--- src/rtl/vending_machine_change.sv ---
// Coin-credit vending controller: N_ITEMS individually priced products, change paid out in CHG_UNIT coins.
// Coin->credit 2 edges, select->dispense 3 edges; change stalls indefinitely on chg_rdy, coins outside IDLE are rejected.

module vending_machine_change #(
   parameter int W        = 8,
   parameter int N_ITEMS  = 4,
   parameter int CHG_UNIT = 5,
   localparam int IW      = (N_ITEMS > 1) ? $clog2(N_ITEMS) : 1
) (
   input  logic                 clk,
   input  logic                 nrst,
   input  logic                 c,
   input  logic [W-1:0]         a,
   input  logic                 sel_v,
   input  logic [IW-1:0]        sel,
   input  logic                 cancel,
   input  logic [N_ITEMS*W-1:0] prices,
   input  logic                 chg_rdy,
   output logic                 d,
   output logic [IW-1:0]        d_item,
   output logic                 chg_v,
   output logic                 coin_rej,
   output logic                 short,
   output logic                 sel_err,
   output logic                 busy,
   output logic [W-1:0]         tot
);

   localparam logic [W-1:0] UNIT = W'(CHG_UNIT);

   typedef enum logic [2:0] {IDLE, ADD, CHECK, DISP, CHANGE} state_t;

   state_t        state, state_nxt;
   logic [W-1:0]  tot_nxt;
   logic [W-1:0]  coin_q, coin_nxt;
   logic [IW-1:0] sel_q, sel_nxt;
   logic [W-1:0]  price_q, price_nxt;
   logic [W-1:0]  sel_price;
   logic [W:0]    sum;
   logic [W-1:0]  diff;
   logic [W-1:0]  after_unit;
   logic          d_nxt, rej_nxt, short_nxt, sel_err_nxt;
   logic [IW-1:0] d_item_nxt;

   // Out-of-range indices match no entry and read as price 0, i.e. disabled.
   always_comb begin
      sel_price = '0;
      for (int i = 0; i < N_ITEMS; i++) begin
         if (sel_q == IW'(i)) sel_price = prices[i*W +: W];
      end
   end

   assign sum        = {1'b0, tot} + {1'b0, coin_q};
   assign diff       = tot - price_q;
   assign after_unit = tot - UNIT;

   always_ff @(posedge clk or negedge nrst) begin
      if (!nrst) state <= IDLE;
      else       state <= state_nxt;
   end

   always_comb begin
      state_nxt   = state;
      tot_nxt     = tot;
      coin_nxt    = coin_q;
      sel_nxt     = sel_q;
      price_nxt   = price_q;
      d_nxt       = 1'b0;
      d_item_nxt  = '0;
      rej_nxt     = 1'b0;
      short_nxt   = 1'b0;
      sel_err_nxt = 1'b0;
      case (state)
         IDLE: begin
            if (c) begin
               coin_nxt  = a;
               state_nxt = ADD;
            end else if (cancel) begin
               if (tot >= UNIT) state_nxt = CHANGE;
            end else if (sel_v) begin
               sel_nxt   = sel;
               state_nxt = CHECK;
            end
         end
         ADD: begin
            if (sum[W]) rej_nxt = 1'b1;
            else        tot_nxt = sum[W-1:0];
            state_nxt = IDLE;
         end
         CHECK: begin
            price_nxt = sel_price;
            if (sel_price == '0) begin
               sel_err_nxt = 1'b1;
               state_nxt   = IDLE;
            end else if (tot < sel_price) begin
               short_nxt = 1'b1;
               state_nxt = IDLE;
            end else begin
               state_nxt = DISP;
            end
         end
         DISP: begin
            d_nxt      = 1'b1;
            d_item_nxt = sel_q;
            tot_nxt    = diff;
            state_nxt  = (diff >= UNIT) ? CHANGE : IDLE;
         end
         CHANGE: begin
            if (tot >= UNIT) begin
               if (chg_rdy) begin
                  tot_nxt = after_unit;
                  if (after_unit < UNIT) state_nxt = IDLE;
               end
            end else begin
               state_nxt = IDLE;
            end
         end
         default: state_nxt = IDLE;
      endcase
      if (c && (state != IDLE)) rej_nxt = 1'b1;
   end

   always_ff @(posedge clk or negedge nrst) begin
      if (!nrst) begin
         tot      <= '0;
         coin_q   <= '0;
         sel_q    <= '0;
         price_q  <= '0;
         d        <= 1'b0;
         d_item   <= '0;
         coin_rej <= 1'b0;
         short    <= 1'b0;
         sel_err  <= 1'b0;
      end else begin
         tot      <= tot_nxt;
         coin_q   <= coin_nxt;
         sel_q    <= sel_nxt;
         price_q  <= price_nxt;
         d        <= d_nxt;
         d_item   <= d_item_nxt;
         coin_rej <= rej_nxt;
         short    <= short_nxt;
         sel_err  <= sel_err_nxt;
      end
   end

   assign chg_v = (state == CHANGE) && (tot >= UNIT);
   assign busy  = (state != IDLE);

endmodule

--- config.mk ---
export PLATFORM = asap7
export DESIGN_NAME = vending_machine_change
export DESIGN_NICKNAME = d
export VERILOG_FILES = /design/src/rtl/vending_machine_change.sv
export SDC_FILE = /design/constraint.sdc
export NUM_CORES = 1
export LEC_CHECK = 0
export BUFFER_PORTS_ARGS = -buffer_cell BUFx2_ASAP7_75t_R
export CAP_MARGIN = 20
export CORE_ASPECT_RATIO = 2
export CORE_MARGIN = 1
export CORE_UTILIZATION = 57
export CORNER = TC
export DETAILED_ROUTE_END_ITERATION = 12
export GPL_ROUTABILITY_DRIVEN = 0
export PLACE_DENSITY = 0.87
export RECOVER_POWER = 25
export SLEW_MARGIN = 25
export SYNTH_ARGS = -nofsm -noshare
export SYNTH_HDL_FRONTEND = slang
export SYNTH_SLANG_ARGS = --single-unit
--- constraint.sdc ---
# times in ps, capacitances in fF
create_clock -name clk -period 610 [get_ports clk]
set_clock_uncertainty 15 [all_clocks]
set_input_delay 61 -clock clk [delete_from_list [all_inputs] [get_ports clk]]
set_output_delay 61 -clock clk [all_outputs]
set_load 2 [all_outputs]
==> results of run 1 <==
## power groups by stage
stage	Combinational, mW	Sequential, mW	Clock (mW)
after floorplan	0.431	0.130	0
after global placement	0.434	0.160	0
after detailed placement	0.439	0.161	0
after CTS	0.442	0.160	0.0493
after global routing	0.473	0.155	0.0512
final	0.454	0.152	0.0491
## cells in the final DEF (no fill, tap or decap), types with 5 or more instances in the layout
cell,n
AND2x2,13
AND3x1,6
AO21x1,32
AOI21x1,9
BUFx2,63
BUFx4,5
DFFASRHQNx1,35
FAx1,7
INVx1,58
MAJx2,7
NAND2x1,28
NOR2x1,26
OA211x2,23
OA21x2,7
OA22x2,5
OR3x1,10
TIEHIx1,35
XNOR2x2,17
## area by class of cell
type	count	area [um^2]	area share, %
tap	88	2.57	5.07
clock buffer	7	0.889	1.76
tie	35	1.53	3.02
multi-input combinational	223	24.6	48.7
inverter	59	2.60	5.13
sequential	35	13.3	26.2
timing repair buffer	68	5.15	10.2
## flip-flops by register name, summed over array words and instances, names as in the netlist
| signal | cells |
|---|---|
| d | 1 |
| short | 1 |
| state | 3 |
| sel_q | 2 |
| sel_err | 1 |
| tot | 8 |
| price_q | 8 |
| d_item | 2 |
| coin_q | 8 |
| coin_rej | 1 |
## layer usage
layer	wire length (um)	vias to the layer above
M1	-	1250
M6	0	0
M2	230	1746
M5	41	0
M7	0	-
M4	84	42
M3	488	215
## worst register-to-register path: cells and delay by family (launching register included)
kind                     cells  stage delay [ps]
flip-flops                   1               88
AO/OA/AOI/OAI                2               73
buffers and inverters        2               30
adder cells (fa/ha/maj)      7              221
AND/OR/NAND/NOR              4               97
## kinds of logic (layout without fill, tap and decap cells)
logic type | count (synthesis) | count (layout) | share of synthesized area, %
simple gates | 97 | 97 | 21.2
other cells | 1 | 35 | 0.103
compound gates | 93 | 93 | 24.3
fa+ha+maj | 14 | 14 | 5.54
flops | 35 | 35 | 31.3
xor+xnor | 19 | 19 | 7.19
buf+inv | 78 | 134 | 10.4
## worst paths after layout
check                                            from  cells after the start                      to  slack, ps
worst max register to register     tot[0]$_DFFE_PN0P_                     15      tot[7]$_DFFE_PN0P_         68
min in group asynchronous                        nrst                      1      coin_rej$_DFF_PN0_         13
max in group asynchronous                        nrst                      1  price_q[0]$_DFFE_PN0P_        530
worst max-delay path               tot[0]$_DFFE_PN0P_                     15      tot[7]$_DFFE_PN0P_         68
worst min register to register  coin_q[1]$_DFFE_PN0P_                      2   coin_q[1]$_DFFE_PN0P_         62
worst min-delay path                             a[0]                      2   coin_q[0]$_DFFE_PN0P_         10
## stage by stage
step / total power, mW / cells / utilization (%) / setup WS (ps)
2_1_floorplan: 0.561 / 371 / - / 79.6
3_3_place_gp: 0.595 / 506 / 68.8 / 78.8
3_5_place_dp: 0.601 / 506 / 68.8 / 67.7
4_1_cts: 0.650 / 513 / 70.1 / 69.7
5_1_grt: 0.680 / 515 / 70.5 / 52.2
6_report: 0.655 / 515 / 70.5 / 68.1
==> results.toml, run 1 <==
[logic_synthesis]
syn_area_um2 = 42.4
yosysTopAreaCellShare_pct = 31.3
synth-async-reset-ratio_pct = 100
synth_commonest_cells = "INVx1, DFFASRHQNx1, AO21x1"
ys_ff_latch = 35
synthTopCellsByArea = "DFFASRHQNx1, AO21x1, XNOR2x2"
synth_cells = 337
yosysMostFrequentCell = "INVx1"
avgSynthCellArea_um2 = 0.126
synth_top_area_cell = "DFFASRHQNx1"
ys_seq_area_share_pct = 31.3
yosys.cell_types.count = 36
ys_warn_count = 1
ys.flop_type = "DFFASRHQNx1"

[grt]
grt_usage_pct = 9.42
use_m2_pct = 15.2
grt_max_degree = 36
grt_use_m3_pct = 23.0
busiest_layer = "M3"
grt_pass1_wl_um = 1370
grt_pass1_vias = 3108
grt.m4_usage_pct = 2.96
grt_overflow = 0

[finish]
fillerInstances = 378
design_area_um2 = 50.6
drive_gt1_share_pct = 37.0
nets = 482
area_growth_pct = 19.5
n_antenna_cell = 0

[floorplan]
rows = 44
core_area_um2 = 71.9
die_h_um = 14.2
die_w_um = 8.10
pin_count = 64
initial_core_util_pct = 59.0
fp.dieArea_um2 = 115

[power_and_ir_drop]
intPower_mw = 0.370
p_sw_share_pct = 43.6
p_sw_mw = 0.285
ir_drop_mv = 2.51
leakage_nw = 33.3
p_clk_share_pct = 7.5
seqPwrFrac_pct = 23.2
power_frac_comb_pct = 69.3
power_density_nw_per_um2 = 12900

[clocking]
cts_max_path_buffers = 2
cts_resized = 0
htreeDepth = 2
cts_setup_buffers = 0
hold_buffers = 0
clkTransAtPathRegs_ps = 21
clock_latency_ps = 55
cts_tree = "built"
cts_buffers = 5
cts_sinks = 35
cts_root_buf = "BUFx4"

[timing]
setup_viol = 0
period_minus_slack_ps = 542
relSlewSlack_pct = 46.5
hold_ws_ps = 10.2
fin_setup_tns_ps = 0
rsz0062_at_grt = "false"
report.final.slew_viol_count = 0
fin_crit_sh_pct = 88.8
fmax_ghz = 1.85
worstMarginPinSlew_ps = 171
hold_viol = 0

[place]
hpwlAfterDp_um = 692
io_buffers = 63
dpl_cell_area_um2 = 49.5

[run]
cap_violations = 0

[worst_setup_path]
slowest_stage = "DFFASRHQNx1"
critPathTopFamily = "adder cells"
cp.arrival_ps = 564
critPathRequiredTime_ps = 632
critPathKind = "register to register"
crit_path_max_incr_delay_ps = 88
path_buf_inv = 2
end_kind = "register"
path_cells = "NOR2x1, FAx1, MAJx2, MAJx2, INVx1, FAx1, INVx1, FAx1, FAx1, MAJx2, AND4x1, AO21x1, OR3x1, OA211x2, NAND2x2"
worstPathMaxFanout = 9
start_kind = "register"
crit_top_cell = "FAx1"

[routing]
drc_errors = 0
drtAntennaViolNets = 0
initialDrtViolationCount = 68
via_count = 3253
wl_um = 845
first_pass_iters = 4
drt-wirelength-per-cell_um = 1.64
vias_per_cell = 6.32

[worst_hold_path]
hp-class = "primary input to register"

[status]
status = "complete, no violations"
No activity file was read; power rests on OpenSTA's default activity.
==> run 2: changes to the inputs <==
Settings changed: ABC_AREA set to 1, PLACE_DENSITY 0.87 to 0.86.
==> run 2 against run 1 <==
Net effect: synthesized area grew 8.7%; sequential cell count stayed put; setup slack gained 3.4 ps; core utilization shrank 1.4 points; final cell count increased by 7.2%; largest power group unchanged.
==> results.toml, run 2 <==
[finish]
design_area_um2 = 54.2
area_growth_pct = 17.7
drive_gt1_share_pct = 31.1
nets = 515
top_regs = "coin_q x8, price_q x8, tot x8"
n_antenna_cell = 0
final_cell_mix = "BUFx2, INVx1, OAI21x1, NAND2x1"
final_common_cell = "BUFx2"
finish.utilization_pct = 69.1

[clocking]
clock_latency_ps = 56
cts_tree = "built"
cts_resized = 0
hold_buffers = 0
clkTransAtPathRegs_ps = 22
cts_max_path_buffers = 2
cts_setup_buffers = 0
htreeDepth = 2
cts_sinks = 35
cts_buffers = 5
cts_root_buf = "BUFx4"

[timing]
report.final.slew_viol_count = 0
fin_setup_tns_ps = 0
fin_crit_sh_pct = 88.3
period_minus_slack_ps = 538
fmax_ghz = 1.86
worstMarginPinSlew_ps = 162
hold_ws_ps = 11.0
hold_viol = 0
relSlewSlack_pct = 49.5
setup_viol = 0
rsz0062_at_grt = "false"

[run]
cap_violations = 0

[worst_setup_path]
critPathKind = "register to register"
reg2reg_slack_ps = 72
critPathRequiredTime_ps = 633
r2r-end = "tot[0]$_DFFE_PN0P_"
crit_path_max_incr_delay_ps = 91
path_cells = "INVx1, FAx1, INVx1, AO22x1, OA22x2, FAx1, INVx1, FAx1, FAx1, INVx1, OA21x2, OR4x1, NAND2x2, OA21x2"
r2r_start = "tot[1]$_DFFE_PN0P_"
cp.arrival_ps = 562
slowest_stage = "DFFASRHQNx1"
worstPathMaxFanout = 16
start_kind = "register"
end_kind = "register"
critPathTopFamily = "compound AO/OA/AOI/OAI gates"
reg2regPathDepth = 14
path_buf_inv = 4

[worst_hold_path]
min_path_cells = 2
whs_endpoint = "coin_q[7]$_DFFE_PN0P_"
hold_start = "a[7]"
hp-class = "primary input to register"

[logic_synthesis]
ys_ff_latch = 35
synth_compound_area_share_pct = 23.5
synthTopCellsByArea = "DFFASRHQNx1, OAI21x1, NAND2x1"
synth_cells = 368
yosys.area_share.simple_pct = 26.3
synth-async-reset-ratio_pct = 100
yosys.cell_types.count = 39
synth_xor_area_share_pct = 8.04
yosysMostFrequentCell = "INVx1"
syn_area_um2 = 46.1
synth_fa_ha_area_share_pct = 3.10
yosysTopAreaCellShare_pct = 28.8
avgSynthCellArea_um2 = 0.125
synth_commonest_cells = "INVx1, OAI21x1, NAND2x1"
ys_warn_count = 1
ys_seq_area_share_pct = 28.8
synth_comb_area_leader = "simple AND/OR/NAND/NOR gates"
ys.flop_type = "DFFASRHQNx1"
synth_top_area_cell = "DFFASRHQNx1"

[place]
hpwlAfterDp_um = 796
io_buffers = 63
dpl_cell_area_um2 = 53.3

[routing]
drt-wirelength-per-cell_um = 1.68
drtAntennaViolNets = 0
vias_per_cell = 5.85
via_count = 3229
wl_um = 925
drc_errors = 0
first_pass_iters = 2
initialDrtViolationCount = 28

[floorplan]
core_area_um2 = 78.5
die_h_um = 14.7
pin_count = 64
fp.dieArea_um2 = 123
rows = 46
die_w_um = 8.36
initial_core_util_pct = 58.7

[power_and_ir_drop]
power_density_nw_per_um2 = 13300
leakage_nw = 35.5
ir_drop_mv = 2.53

[grt]
grt_pass1_wl_um = 1510
grt_pass1_vias = 3340
grt_max_degree = 36
grt_usage_pct = 9.98
grt_overflow = 0

[status]
status = "complete, no violations"
[run 2: changes by cell type in the layout (fill, tap and decap cells not counted), sizes merged, moves of 3 or more]
| cell | previous run | this run |
|---|---|---|
| OAI21 | 4 | 40 |
| NAND2 | 30 | 49 |
| XNOR2 | 17 | 5 |
| INV | 59 | 65 |
| AND3 | 6 | 14 |
| OA21 | 7 | 12 |
| MAJ | 7 | 0 |
| OA211 | 23 | 2 |
| NOR2 | 26 | 36 |
| OA22 | 5 | 2 |
| XOR2 | 2 | 18 |
| AOI21 | 9 | 17 |
| AO21 | 33 | 17 |
| BUF | 75 | 72 |
[run 2: cell type report]
type,instances,area [um^2]
multi-input cells,253,28.1
repair buffers,65,4.77
clock buffers,7,0.889
fillers,418,24.3
well taps,92,2.68
tie cells,35,1.53
flip-flops and latches,35,13.3
inverters,65,3.02
[run 2: stage by stage]
stage          total power, mW  std cells  setup WS [ps]
2_1_floorplan            0.631        402           89.8
3_3_place_gp             0.665        545           81.0
3_5_place_dp             0.672        545           72.0
4_1_cts                  0.723        552           71.3
5_1_grt                  0.749        552           49.1
6_report                 0.721        552           71.6
[run 2: report_power, final]
group          switching (mW)  leakage (nW)  internal, mW
combinational           0.290          28.4         0.232
clock                  0.0226          1.14        0.0271
sequential             0.0445          5.95         0.105
[run 2: worst reg2reg max path, stage delays in order, from the launching register on]
cell	delay (ps)
DFFASRHQNx1	91
INVx1	33
FAx1	22
INVx1	23
AO22x1	29
OA22x2	25
FAx1	17
INVx1	17
FAx1	24
FAx1	41
INVx1	15
OA21x2	20
OR4x1	45
NAND2x2	57
OA21x2	45
[run 2: kinds of logic after synthesis]
group	Yosys count
flops	35
xor+xnor	23
compound gates	96
buf+inv	79
simple gates	127
other cells	1
fa+ha+maj	7
[run 2: worst max-delay path by stage]
stage,depth (start not counted),start,end,slack (ps)
2_1_floorplan,17,tot[1]$_DFFE_PN0P_,tot[6]$_DFFE_PN0P_,90
3_3_place_gp,15,tot[1]$_DFFE_PN0P_,tot[7]$_DFFE_PN0P_,81
3_5_place_dp,15,tot[1]$_DFFE_PN0P_,tot[7]$_DFFE_PN0P_,72
4_1_cts,14,tot[1]$_DFFE_PN0P_,tot[0]$_DFFE_PN0P_,71
5_1_grt,15,tot[1]$_DFFE_PN0P_,tot[7]$_DFFE_PN0P_,49
6_report,14,tot[1]$_DFFE_PN0P_,tot[0]$_DFFE_PN0P_,72
[run 2: layer usage]
metal	track usage [%]	vias up	wire, um
M7	0	-	0
M4	3.03	26	70
M3	26.0	161	582
M1	-	1301	-
M6	0	0	0
M2	15.8	1741	249
M5	2.63	0	23
==> run 3: changes to the inputs <==
Settings changed: CAP_MARGIN 20 to 40, CORE_UTILIZATION 57 to 55, CTS_BUF_LIST set to BUFx8_ASAP7_75t_R, PLACE_DENSITY 0.86 to 0.84.
==> run 3 against run 2 <==
Net effect: sequential cell count is the same; largest power group unchanged; fmax is 5.5% higher; global-route usage fell by 0.34 points; routed wire length decreased by 1.6%.
==> results.toml, run 3 (synthesis results as in run 2) <==
[status]
status = "complete, no violations"

[place]
io_buffers = 63
hpwlAfterDp_um = 775
dpl_cell_area_um2 = 53.6

[timing]
period_minus_slack_ps = 510
report.final.slew_viol_count = 0
relSlewSlack_pct = 48.6
worstMarginPinSlew_ps = 164
rsz0062_at_grt = "false"
hold_viol = 0
fin_setup_tns_ps = 0
setup_viol = 0
fin_crit_sh_pct = 83.6
fmax_ghz = 1.96

[worst_setup_path]
start_kind = "register"
end_kind = "register"
cp.arrival_ps = 526
critPathLaunch = "coin_q[0]$_DFFE_PN0P_"
reg2reg_slack_ps = 100
worstPathMaxFanout = 16
critPathRequiredTime_ps = 625
critPathKind = "register to register"
r2r_start = "coin_q[0]$_DFFE_PN0P_"
reg2regPathDepth = 14

[floorplan]
fp.dieArea_um2 = 127
die_w_um = 8.47
core_area_um2 = 81.5
pin_count = 64
initial_core_util_pct = 56.5
rows = 47
die_h_um = 14.9

[routing]
wl_m3_um = 555
wl_um = 910
drtAntennaViolNets = 0
m2Wirelength_um = 254
first_pass_iters = 2
drt-wirelength-per-cell_um = 1.64
drc_errors = 0
initialDrtViolationCount = 61
vias_per_cell = 5.85
dr_wl_m4_um = 67
via_count = 3252

[grt]
grt_max_degree = 36
grt_usage_pct = 9.64
grt_pass1_vias = 3319
grt_overflow = 0
grt_pass1_wl_um = 1510

[clocking]
cts_sinks = 35
cts_buffers = 5
cts_setup_buffers = 0
cts_resized = 0
cts_max_path_buffers = 2
cts_root_buf = "BUFx8"
htreeDepth = 2
cts_tree = "built"
clkTransAtPathRegs_ps = 15
clock_latency_ps = 48
hold_buffers = 0

[power_and_ir_drop]
intPower_mw = 0.373
power_frac_comb_pct = 72.5
power_density_nw_per_um2 = 13400
p_sw_mw = 0.357
p_clk_share_pct = 7.9
p_sw_share_pct = 48.9
leakage_nw = 36.1
seqPwrFrac_pct = 19.6
ir_drop_mv = 2.72

[finish]
final_cell_mix = "BUFx2, INVx1, OAI21x1, NAND2x1"
final_common_cell = "BUFx2"
nets = 517
area_growth_pct = 18.6
design_area_um2 = 54.7
fillerInstances = 447
top_regs = "coin_q x8, price_q x8, tot x8"
n_antenna_cell = 0
drive_gt1_share_pct = 31.4

[run]
cap_violations = 0

[worst_hold_path]
min_path_cells = 2
hold_start = "a[6]"
hp-class = "primary input to register"
-- run 3: routing by layer --
layer / global-route usage [%] / up-vias / share of wire, %
M1: - / 1303 / -
M2: 16.1 / 1765 / 28
M3: 23.5 / 155 / 61
M4: 2.62 / 29 / 7.4
M5: 3.61 / 0 / 3.5
M6: 0 / 0 / 0
M7: 0 / - / 0
-- run 3: final cells by class --
type	instances	area [um^2]	share of cell area, %
Multi-Input combinational cell	253	28.1	51.3
Sequential cell	35	13.3	24.3
Timing Repair Buffer	67	4.94	9.04
Inverter	65	3.02	5.52
Tap cell	94	2.74	5.01
Tie cell	35	1.53	2.80
Clock buffer	6	1.05	1.92
Clock inverter	1	0.0583	0.107
-- run 3: critical path, stage by stage (launching register included) --
cell	delay, ps
DFFASRHQNx1	72
NOR2x1	22
FAx1	21
INVx1	23
AO22x1	28
OA22x2	25
FAx1	17
INVx1	18
FAx1	25
FAx1	42
INVx1	16
OA21x2	20
OR4x1	45
NAND2x2	55
OA21x2	41
-- run 3: path summary, 6_finish.rpt --
check	endpoint
worst max-delay path	tot[4]$_DFFE_PN0P_
worst min-delay path	coin_q[6]$_DFFE_PN0P_
worst max register to register	tot[4]$_DFFE_PN0P_
worst min register to register	price_q[5]$_DFFE_PN0P_
max in group asynchronous	price_q[0]$_DFFE_PN0P_
min in group asynchronous	state[0]$_DFFE_PN0P_
-- run 3: power groups by stage --
stage / Combinational, mW / Sequential [mW] / Clock [mW]
floorplan: 0.503 / 0.128 / 0
global placement: 0.523 / 0.144 / 0
global route: 0.555 / 0.146 / 0.0601
detailed placement: 0.528 / 0.145 / 0
finish: 0.529 / 0.143 / 0.0574
CTS: 0.530 / 0.144 / 0.0579
-- run 3: per-stage QoR --
step           power [mW]  setup WS (ps)  utilization, %  hold slack, ps  std cells
2_1_floorplan       0.631           89.8               -            24.8        402
3_3_place_gp        0.666            110            65.7            59.1        549
3_5_place_dp        0.673            101            65.7            59.8        549
4_1_cts             0.732            103            67.0            21.1        556
5_1_grt             0.761           83.2            67.0            21.1        556
6_report            0.730           99.9            67.0            22.0        556
